$ cat config.mk
export PLATFORM = ihp-sg13g2
export DESIGN_NAME = uart_tx
export DESIGN_NICKNAME = d
export VERILOG_FILES = /design/src/rtl/uart_pkg.sv /design/src/rtl/uart_tx.sv
export SDC_FILE = /design/constraint.sdc
export NUM_CORES = 1
export LEC_CHECK = 0
export BUFFER_PORTS_ARGS = -buffer_cell sg13g2_buf_2
export CORE_UTILIZATION = 52
export CTS_BUF_LIST = sg13g2_buf_4
export DETAILED_ROUTE_END_ITERATION = 12
export HOLD_SLACK_MARGIN = 0.05
export PLACE_DENSITY = 0.79
export SYNTH_ARGS = -nofsm -noshare
export SYNTH_HDL_FRONTEND = slang
export SYNTH_SLANG_ARGS = --single-unit
$ cat constraint.sdc
create_clock -name clk_i -period 0.98 [get_ports clk_i]
set_input_delay 0.098 -clock clk_i [delete_from_list [all_inputs] [get_ports clk_i]]
set_output_delay 0.098 -clock clk_i [all_outputs]
set_load 0.03 [all_outputs]
$ cat src/rtl/uart_pkg.sv
// Shared UART definitions: transmitter FSM encoding, LCR word-length codes
// and the parity helper used by both the transmitter and the receiver.
package uart_pkg;

  typedef enum logic [4:0] {
    S_TX_IDLE  = 5'b00001,
    S_TX_START = 5'b00010,
    S_TX_DATA  = 5'b00100,
    S_TX_PAR   = 5'b01000,
    S_TX_STOP  = 5'b10000
  } uart_tx_fsm_state_e;

  localparam logic [1:0] UART_WLEN_5 = 2'b00;
  localparam logic [1:0] UART_WLEN_6 = 2'b01;
  localparam logic [1:0] UART_WLEN_7 = 2'b10;
  localparam logic [1:0] UART_WLEN_8 = 2'b11;

  // Parity over the valid data bits only; stick parity overrides the data.
  function automatic logic uart_parity(input logic [7:0] data,
                                       input logic [1:0] wlen,
                                       input logic       eps,
                                       input logic       sps);
    logic [7:0] mask;
    logic       x;
    unique case (wlen)
      UART_WLEN_5: mask = 8'h1F;
      UART_WLEN_6: mask = 8'h3F;
      UART_WLEN_7: mask = 8'h7F;
      default:     mask = 8'hFF;
    endcase
    x = ^(data & mask);
    if (sps)      return ~eps;
    else if (eps) return x;
    else          return ~x;
  endfunction

endpackage

$ cat src/rtl/uart_tx.sv
// UART serial transmitter: start, 5-8 data bits LSB first, optional parity,
// 1 or 2 stop bits. Define UART_TX_CTS_EN to add CTS flow control.
module uart_tx
  import uart_pkg::*;
#(
  parameter int unsigned OS_RATE = 16
) (
  input  logic       clk_i,
  input  logic       rst_i,
  input  logic       uart_tx_en_i,
  input  logic       bclk_tick_i,
  input  logic [1:0] lcr_wlen_i,
  input  logic       lcr_pen_i,
  input  logic       lcr_eps_i,
  input  logic       lcr_sps_i,
  input  logic       lcr_stp2_i,
  input  logic       lcr_brk_i,
  input  logic [7:0] uart_tx_data_i,
  input  logic       uart_tx_valid_i,
`ifdef UART_TX_CTS_EN
  input  logic       uart_cts_ni,
`endif
  output logic       uart_tx_ready_o,
  output logic       uart_tx_busy_o,
  output logic       uart_tx_done_o,
  output logic       uart_tx_o
);

  localparam int unsigned TW = $clog2(OS_RATE);

  uart_tx_fsm_state_e state_q, state_d;

  logic [TW-1:0] tick_cnt_q;
  logic [2:0]    bit_cnt_q;
  logic [7:0]    shift_q;
  logic [1:0]    wlen_q;
  logic          pen_q;
  logic          par_q;
  logic          stp2_lat_q;
  logic          stp2_q;
  logic          tx_q;
  logic          done_q;
  logic          line_d;
  logic          cts_ok;
  logic          accept;
  logic          bit_end;
  logic          last_data;

`ifdef UART_TX_CTS_EN
  logic [1:0] cts_sync_q;

  always_ff @(posedge clk_i or posedge rst_i) begin
    if (rst_i) cts_sync_q <= 2'b11;
    else       cts_sync_q <= {cts_sync_q[0], uart_cts_ni};
  end

  assign cts_ok = ~cts_sync_q[1];
`else
  assign cts_ok = 1'b1;
`endif

  assign uart_tx_ready_o = (state_q == S_TX_IDLE) && uart_tx_en_i && cts_ok;
  assign uart_tx_busy_o  = (state_q != S_TX_IDLE);
  assign uart_tx_done_o  = done_q;
  assign uart_tx_o       = tx_q;

  assign accept    = uart_tx_valid_i && uart_tx_ready_o;
  assign bit_end   = bclk_tick_i && (tick_cnt_q == TW'(OS_RATE - 1));
  assign last_data = (bit_cnt_q == (3'd4 + {1'b0, wlen_q}));

  // NOTE: sequential state uses non-blocking assignments so every flop
  // samples pre-edge values regardless of process ordering.
  always_ff @(posedge clk_i or posedge rst_i) begin
    if (rst_i) state_q <= S_TX_IDLE;
    else       state_q <= state_d;
  end

  // NOTE: each combinational output gets a default first so no path
  // through the case leaves it unassigned and infers a latch.
  always_comb begin
    state_d = state_q;
    unique case (state_q)
      S_TX_IDLE:  if (accept)  state_d = S_TX_START;
      S_TX_START: if (bit_end) state_d = S_TX_DATA;
      S_TX_DATA:  if (bit_end && last_data) state_d = pen_q ? S_TX_PAR : S_TX_STOP;
      S_TX_PAR:   if (bit_end) state_d = S_TX_STOP;
      S_TX_STOP:  if (bit_end && (!stp2_lat_q || stp2_q)) state_d = S_TX_IDLE;
      default:    state_d = S_TX_IDLE;
    endcase
  end

  // Break overrides the line ahead of the output flop; framing carries on.
  always_comb begin
    line_d = 1'b1;
    unique case (state_q)
      S_TX_START: line_d = 1'b0;
      S_TX_DATA:  line_d = shift_q[0];
      S_TX_PAR:   line_d = par_q;
      default:    line_d = 1'b1;
    endcase
    if (lcr_brk_i) line_d = 1'b0;
  end

  // NOTE: the frame shadow registers are reset too; they are few, and a
  // defined value keeps the datapath deterministic straight out of reset.
  always_ff @(posedge clk_i or posedge rst_i) begin
    if (rst_i) begin
      tick_cnt_q <= '0;
      bit_cnt_q  <= '0;
      shift_q    <= '0;
      wlen_q     <= UART_WLEN_8;
      pen_q      <= 1'b0;
      par_q      <= 1'b0;
      stp2_lat_q <= 1'b0;
      stp2_q     <= 1'b0;
      tx_q       <= 1'b1;
      done_q     <= 1'b0;
    end else begin
      tx_q   <= line_d;
      done_q <= (state_q == S_TX_STOP) && (state_d == S_TX_IDLE);
      if (accept) begin
        tick_cnt_q <= '0;
        bit_cnt_q  <= '0;
        shift_q    <= uart_tx_data_i;
        wlen_q     <= lcr_wlen_i;
        pen_q      <= lcr_pen_i;
        par_q      <= uart_parity(uart_tx_data_i, lcr_wlen_i, lcr_eps_i, lcr_sps_i);
        stp2_lat_q <= lcr_stp2_i;
        stp2_q     <= 1'b0;
      end else if (state_q != S_TX_IDLE && bclk_tick_i) begin
        tick_cnt_q <= tick_cnt_q + TW'(1);
        if (bit_end && state_q == S_TX_DATA) begin
          shift_q   <= {1'b0, shift_q[7:1]};
          bit_cnt_q <= bit_cnt_q + 3'd1;
        end
        if (bit_end && state_q == S_TX_STOP && stp2_lat_q) stp2_q <= ~stp2_q;
      end
    end
  end

endmodule

* Word-level counts from Yosys, hierarchy flattened *
Index checks and enable logic that the tools add are counted.

word-level totals
  output and inout bits = 4
  bits in registers = 28
  memories = 0
  memory bits (writable) = 0
  bits in latches = 0
  input port bits = 20
  memory bits (read-only) = 0

cells by class
  $lt $le $gt $ge = 0
  shift-type cells = 0
  mux-type cells = 24
  reduce and logical (&&, ||, !) cells = 19
  div/mod/pow operators = 0
  $mul = 0
  bitwise logic cells = 4
  eq/ne operators = 11
  add/subtract/negate cells = 3

operators by type and width
  kind                                                 count
  2-to-1 mux 8 bit                                     4
  2-to-1 mux 5 bit                                     6
  one-hot mux 5 bit (5 select lines)                   1
  one-hot mux 8 bit (3 select lines)                   1
  equality test 5 x 1 -> 1 bit, second input constant  2
  logical AND 1 bit                                    10
  2-to-1 mux 3 bit                                     3
  AND 8 bit                                            1
  2-to-1 mux 4 bit                                     2
  parity 8 bit                                         1
  2-to-1 mux 1 bit                                     6
  nonzero test 2 bit                                   3
  equality test 5 x 2 -> 1 bit, second input constant  1
  equality test 5 x 3 -> 1 bit, second input constant  1
  equality test 5 x 4 -> 1 bit, second input constant  1
  equality test 5 bit, second input constant           1
  != test 5 x 1 -> 1 bit, second input constant        1
  adder 4 x 1 -> 4 bit, second input constant          1
  equality test 4 bit, second input constant           1
  AND reduction 2 bit                                  2
  adder 3 x 1 -> 3 bit, second input constant          1
  adder 3 x 2 -> 3 bit, first input constant           1
  equality test 3 bit                                  1
  inverter 1 bit                                       3
  6 further kinds                                      6

* Logic depth before layout (Yosys ltp) *
Gate-level depths: netlist of the first run.

  depth after elaboration = 9
  mapped depth = 7
  depth with buffers taken out = 7

* Worst setup path before layout of the first run *
OpenSTA, ideal clock, no wires.

  kind = register -> register
  start = register state_q[2]
  end = register pen_q
  path slack = -57 ps
  stages on the path, launching flop included = 7
  path buffers = 2
  period minus slack after synthesis = 1037 ps
  data arrival time = 916 ps
  cell sequence = dfrbpq_1 nor3_1 and2_2 and3_1 buf_2 buf_2 mux2_1

between the ends
  cells in the longest elaborated chain, start to end = 3

RTL lines
  element                       line            text
  start: declaration            uart_tx.sv:31   uart_tx_fsm_state_e state_q, state_d;
  start signal: assignment      uart_tx.sv:75   else state_q <= state_d;
  equality test 5 x 1 -> 1 bit  uart_tx.sv:62   assign uart_tx_ready_o = (state_q == S_TX_IDLE) && uart_tx_en_i && cts_ok;
  logical AND 1 bit             uart_tx.sv:62
  logical AND 1 bit             uart_tx.sv:67   assign accept = uart_tx_valid_i && uart_tx_ready_o;
  end signal: assignment        uart_tx.sv:126  pen_q <= lcr_pen_i;
  end: declaration              uart_tx.sv:37   logic pen_q;

Every way passes these cells.
A chain may end at the register's enable or synchronous reset.

* Final worst setup path of the first run *
  start = register state_q[3]
  end = register bit_cnt_q[0]

between the ends
  cells in the longest elaborated chain, start to end = 5

RTL lines
  element                        line            text
  equality test 5 x 1 -> 1 bit   uart_tx.sv:62
  logical AND 1 bit              uart_tx.sv:62
  logical AND 1 bit              uart_tx.sv:67
  nonzero test 2 bit (no line)   n/a
  AND reduction 2 bit (no line)  n/a
  end signal: assignment         uart_tx.sv:134  bit_cnt_q <= bit_cnt_q + 3'd1;
  end: declaration               uart_tx.sv:34   logic [2:0] bit_cnt_q;

Parallel ways exist; a longest one is shown, timed or not.

==> impl_metrics.toml, run 1 <==
[global_route]
use_metal2 = 0.1722
grt_busiest_layer = "Metal2"
grt-ovfl-total = 0
grt_pass1_vias = 1315
grtUsagemetal3 = 0.09594
antenna_found_initial = 0
grt_use_total = 0.06545
grt_max_degree = 9
metal4_usage = 0.003487
grt_pass1_wl_um = 7970

[layout]
fill_cells = 204
fin_cells = 223
fin_util = 0.7343
drive_above_1_share = 0.3901
finalNetCount = 242
diodes = 0
area_delta_synth_final_pct = 33.72

[logic_synthesis]
syn_nets = 176
synthSimpleGateAreaFrac = 0.2402
synth.distinct_cells = 28
synthXorXnorAreaFrac = 0.08810
ys_warn_count = 1
synth.area.mux_share = 0.01377
syn_area_per_cell_um2 = 16.90
ys_ff_latch = 28
syn_area_um2 = 2636
synth_comb_area_leader = "simple AND/OR/NAND/NOR gates"
seq_area_frac_synth = 0.5204
synth-compound-area-share = 0.09486
synth_cells = 156

[die]
dieArea_um2 = 11280
start_util = 0.5491
fp.dieH_um = 106.2
core-area_um2 = 4801
pin_count = 24
taps = 0
rows = 18
die_w_um = 106.2

[cts]
cts_max_level = 2
clk_pin_slew_worst_paths_ns = 0.05
cts_root_buf = "buf_4"
cts_buffers = 5
clock_sinks = 28
clock_latency_ns = 0.20
clk_path_buf_depth = 2
cts_tree = "done"

[outcome]
status = "finished, violations left"
violations = "negative setup slack"

[power]
irDropWorstVdd_mv = 6.698
p_total_mw = 2.791
power_density_nw_per_um2 = 791.5
power.leakage_nw = 109.2

[setup_path]
cp.arrival_ns = 1.17
required_ns = 1.07
r2r_end = "bit_cnt_q[0]"
setup.worst_path.start_class = "register"
rr_worst_depth = 7
r2r-start = "state_q[3]"
worstPathMaxFanout = 5
endpoint_kind = "register"
regToRegSetupSlack_ns = -0.10
worstSetupPathType = "reg2reg"

[sta]
tightest_slew_ns = 0.2255
clock.fmax_ghz = 0.9246
final-setup-viol-count = 24
whs_ns = 0.05366
rsz0062_at_grt = "yes"
slew_viol_final = 0
hold_viol_final = 0
maxSlewHeadroom = 0.9101
finalCriticalPeriod_ns = 1.082
finalWorstSetupSlack_ns = -0.1015
fin_crit_sh = 1.104
worst_clock_skew_ns = 0.007017
drv_fanout = 0

[placed_design]
hpwlAfterDp_um = 3610
place_congestion = 0.5457
place_ws_ns = -0.06148
dp.cells = 201
port_buffers = 23

[detailed_routing]
wl_um = 5285
vias = 1333
ant_nets = 0
drt_iter0_drc = 114
wire_per_inst_um = 23.70
drt-pass1-iter-count = 4
via_per_inst = 5.978
post-route-drc-count = 0

[worst_hold_path]
hp-start = "lcr_wlen_i[0]"
min_path_type = "in2reg"
hold_path_end = "wlen_q[0]"
min_path_cells = 2

[flow_run]
drv_cap = 0
[cell usage after synthesis]
library cell / count / area, um^2
dfrbpq_1: 28 / 1372
nand2_1: 25 / 181.4
nor2_1: 12 / 87.09
o21ai_1: 11 / 99.79
xor2_1: 10 / 145.2
a22oi_1: 9 / 97.64
nand3_1: 8 / 72.58
inv_1: 7 / 38.10
xnor2_1: 6 / 87.09
and3_1: 4 / 50.80
buf_2: 4 / 36.29
nor2_2: 4 / 43.55
nor3_1: 4 / 36.29
a21oi_1: 3 / 27.22
nand4_1: 3 / 32.66
a21o_1: 2 / 25.40
and2_1: 2 / 18.14
mux2_1: 2 / 36.29
nand2b_1: 2 / 18.14
nor4_1: 2 / 21.77
and2_2: 1 / 10.89
and4_2: 1 / 16.33
buf_1: 1 / 7.258
buf_8: 1 / 23.59
inv_2: 1 / 7.258
nand3b_1: 1 / 12.70
nor2b_1: 1 / 9.072
nor4_2: 1 / 21.77
[flip-flops by register name, summed over array words and instances, names as in the netlist, 2 cells and up]
| name | flops |
|---|---|
| shift_q | 8 |
| bit_cnt_q | 3 |
| wlen_q | 2 |
| state_q | 5 |
| tick_cnt_q | 4 |
[power by group]
group	total [mW]	switching (mW)	internal, mW
Clock	0.440	0.242	0.198
Combinational	0.486	0.230	0.256
Sequential	1.86	0.0778	1.79
Total	2.79	0.550	2.24
[placed cells by master, fill, tap and decap left out]
cell type  Yosys  final
and2_2         1      3
inv_1          7      8
nor3_2         0      4
nand2_2        0     14
nor4_2         1      3
buf_8          1     12
nor2_1        12     10
and4_2         1      1
nand2b_1       2      2
nor2b_1        1      1
nor2_2         4      6
and3_2         0      2
nand3b_1       1      1
a21oi_1        3      3
dfrbpq_2       0      5
dfrbpq_1      28     23
nand4_1        3      3
buf_1          1     24
a21o_1         2      2
xnor2_1        6      6
a22oi_1        9      9
mux2_1         2      2
nand2_1       25     11
nand3_1        8      8
xor2_1        10     10
and3_1         4      2
buf_2          4     25
buf_4          0      9
o21ai_1       11     11
inv_2          1      3
[kinds of logic after synthesis]
group | after synthesis
xor+xnor | 16
flops | 28
compound gates | 25
mux | 2
simple gates | 71
buf+inv | 14
[cell type report]
type                    count  area, um^2  share of cell area
repair buffers             65       742.1              0.2105
flip-flops and latches     28        1381              0.3917
clock buffers               5       72.58             0.02059
multi-input cells         114        1265              0.3587
inverters                   8       48.99             0.01390
clock inverters             3       16.33            0.004632
[critical path, cell delays in order, from the launching register on]
cell and delay [ns]:
dfrbpq_2 0.19, nor2_2 0.09, nand4_1 0.19, nor2_2 0.15, buf_1 0.10, nor2_2 0.06
buf_8 0.09, mux2_1 0.11
[worst max-delay path by stage]
stage | startpoint | to
2_1_floorplan | state_q[3] | bit_cnt_q[2]
3_3_place_gp | state_q[1] | shift_q[4]
3_5_place_dp | state_q[1] | shift_q[6]
4_1_cts | state_q[1] | bit_cnt_q[2]
5_1_grt | state_q[3] | bit_cnt_q[0]
6_report | state_q[3] | bit_cnt_q[0]
[stage by stage]
step	TNS (ns)	area [um^2]
after floorplan	0	2664
after global placement	-0.1445	3035
after detailed placement	-0.5597	3035
after CTS	-0.04713	3226
after global routing	-3.005	3525
final	-1.362	3525
[layer usage]
layer / wire, um / up-vias
Metal1: - / 686
Metal2: 2884 / 596
Metal3: 2085 / 51
Metal4: 315 / 0
Metal5: 0 / -
[timing repair]
action | in CTS | in global routing
setup buffers | 4 | 14
pin swaps | 7 | 21
endpoints found under the setup margin | 24 | 30
hold buffers | 0 | 0
endpoints found under the hold margin | 0 | 0
resized for setup | 17 | 41
(Power assumes the default switching activity.)
==> run 2: changes to the inputs <==
--- a/config.mk
+++ b/config.mk
@@ -5,6 +5,7 @@
 export SDC_FILE = /design/constraint.sdc
 export NUM_CORES = 1
 export LEC_CHECK = 0
+export ABC_AREA = 1
 export BUFFER_PORTS_ARGS = -buffer_cell sg13g2_buf_2
 export CORE_UTILIZATION = 52
 export CTS_BUF_LIST = sg13g2_buf_4
==> run 2 against run 1 <==
The run still ends with negative setup slack unresolved. Critical path depth fell by 1. Final cell count rose by 6.7%. Total power fell by 2.4%. Clock power fell by 2%. Critical endpoint is now state_q[3].
==> impl_metrics.toml, run 2 <==
[outcome]
status = "finished, violations left"
violations = "negative setup slack"

[placed_design]
place_area_um2 = 3014
hpwlAfterDp_um = 3751
place_ws_ns = -0.05246
place_congestion = 0.5014
port_buffers = 23

[sta]
rsz0062_at_grt = "yes"
drv_fanout = 0
hold_viol_final = 0
maxSlewHeadroom = 0.9116
final-setup-viol-count = 18
finalWorstSetupSlack_ns = -0.1756
slew_viol_final = 0
whs_ns = 0.06813
fin_crit_sh = 1.179
tightest_slew_ns = 0.2217
worst_clock_skew_ns = 0.005077
clock.fmax_ghz = 0.8653
finalCriticalPeriod_ns = 1.156

[die]
start_util = 0.5461
core-area_um2 = 4801
pin_count = 24
rows = 18
fp.dieH_um = 106.0
dieArea_um2 = 11240
taps = 0
die_w_um = 106.0

[cts]
cts_tree = "done"
clk_path_buf_depth = 2
cts_root_buf = "buf_4"
cts_buffers = 5
clock_latency_ns = 0.20
cts_hold_buf = 0
cts_max_level = 2
clock_sinks = 28
clk_pin_slew_worst_paths_ns = 0.05

[setup_path]
critical-path-top-delay-family = "simple AND/OR/NAND/NOR gates"
critPathBufInv = 0
r2r_end = "state_q[3]"
rr_worst_depth = 6
r2r-start = "tick_cnt_q[1]"
worstPathMaxFanout = 4
startpoint = "tick_cnt_q[1]"
required_ns = 1.03
setup.worst_path.start_class = "register"
max_stage_delay_ns = 0.24
crit_chain = "nand3_1, nor3_2, nand4_1, nor2_2, nand2_1, o21ai_1"
regToRegSetupSlack_ns = -0.18
worst_path_max_delay_cell = "nand4_1"
cp.arrival_ns = 1.20
worstSetupPathType = "reg2reg"
endpoint_kind = "register"

[detailed_routing]
ant_nets = 0
drt_iter0_drc = 73
post-route-drc-count = 0
vias = 1363
wl_um = 5092
drt-pass1-iter-count = 4
via_per_inst = 5.727
wire_per_inst_um = 21.39

[logic_synthesis]
synthTopCellsByArea = "dfrbpq_1 (52%), nand2_1 (12%), nand3_1 (5.9%), inv_1 (4.8%), a21oi_1 (2.8%)"
ys_warn_count = 1
synth.distinct_cells = 26
synth_commonest_cells = "nand2_1 (45), dfrbpq_1 (28), inv_1 (23), nand3_1 (17), nor2_1 (10)"
ys_ff_latch = 28
seq_area_frac_synth = 0.5232
syn_nets = 195
syn_area_um2 = 2622
synth_most_common_cell = "nand2_1"
synth_flop_cell = "dfrbpq_1"
synth_cells = 175
netlist.top_cell.by_area = "dfrbpq_1"
netlist.area_leader.share = 0.5232
syn_area_per_cell_um2 = 14.98

[power]
power_density_nw_per_um2 = 816.5
p_total_mw = 2.725
power.leakage_nw = 114.0
irDropWorstVdd_mv = 4.253

[worst_hold_path]
hold_path_end = "uart_tx_o"
min_path_cells = 2
min_path_type = "in2reg"
hp-start = "lcr_brk_i"

[layout]
design_area_um2 = 3337
diodes = 0
regMostFlops = "shift_q"
area_delta_synth_final_pct = 27.27
layout_common_cells = "nand2_1 (41), buf_2 (32), dfrbpq_1 (23)"
fill_cells = 233
reg_top3 = "shift_q (8), state_q (5), tick_cnt_q (4)"
drive_above_1_share = 0.3235
finalNetCount = 257
largest_reg_flops = 8
layout_commonest_cell = "nand2_1"

[global_route]
grt_busiest_layer = "Metal2"
grt_pass1_vias = 1353
grt_use_total = 0.06372
grtUsagemetal3 = 0.09133
antenna_found_initial = 0
grt_pass1_wl_um = 7819
grt-ovfl-total = 0
metal4_usage = 0.002630
grt_max_degree = 9
use_metal2 = 0.1714

[flow_run]
drv_cap = 0
-- run 2: how the worst max path moves through the flow --
stage	to	slack (ns)	cells past startpoint
2_1_floorplan	bit_cnt_q[2]	-0.27	9
3_3_place_gp	shift_q[1]	-0.008	7
3_5_place_dp	bit_cnt_q[2]	-0.05	8
4_1_cts	bit_cnt_q[2]	-0.06	8
5_1_grt	state_q[3]	-0.24	6
6_report	state_q[3]	-0.18	6
-- run 2: repair_timing --
action | CTS | global route
setup buffers | 7 | 11
hold endpoints to repair | 0 | 0
resized for setup | 12 | 24
pin swaps | 4 | 6
setup endpoints to repair | 20 | 27
-- run 2: layer usage --
layer   up-vias  share of wire  wire [um]
Metal1      712              -          -
Metal5        -              0          0
Metal2      610           0.57       2906
Metal3       41           0.38       1951
Metal4        0          0.046        234
-- run 2: logic make-up (layout without fill, tap and decap cells) --
group / count (synthesis) / count (layout) / synth area share
DFF: 28 / 28 / 0.5232
xor gates and xnor gates: 4 / 4 / 0.02215
buffers and inverters: 27 / 90 / 0.06505
AOI/OAI and AO/OA: 19 / 19 / 0.06988
and+or+nand+nor: 96 / 96 / 0.3128
muxes: 1 / 1 / 0.006921
-- run 2: through the flow --
stage / TNS (ns) / cells / utilization
floorplan: -2.740 / 175 / -
global placement: -0.03226 / 217 / 0.6277
detailed placement: -0.4507 / 217 / 0.6277
CTS: -0.1582 / 232 / 0.6674
global route: -2.437 / 238 / 0.6950
finish: -0.8392 / 238 / 0.6950
-- run 2: layout make-up --
type	instances	area, um^2	area share
Timing Repair Buffer	57	560.7	0.1680
Sequential cell	28	1381	0.4138
Clock inverter	3	16.33	0.004894
Inverter	25	150.6	0.04513
Clock buffer	5	72.58	0.02175
Multi-Input combinational cell	120	1156	0.3464
-- run 2: report_power, final --
group / switching, mW / internal, mW
logic: 0.211 / 0.197
registers: 0.0783 / 1.81
clock network: 0.235 / 0.198
total: 0.524 / 2.20
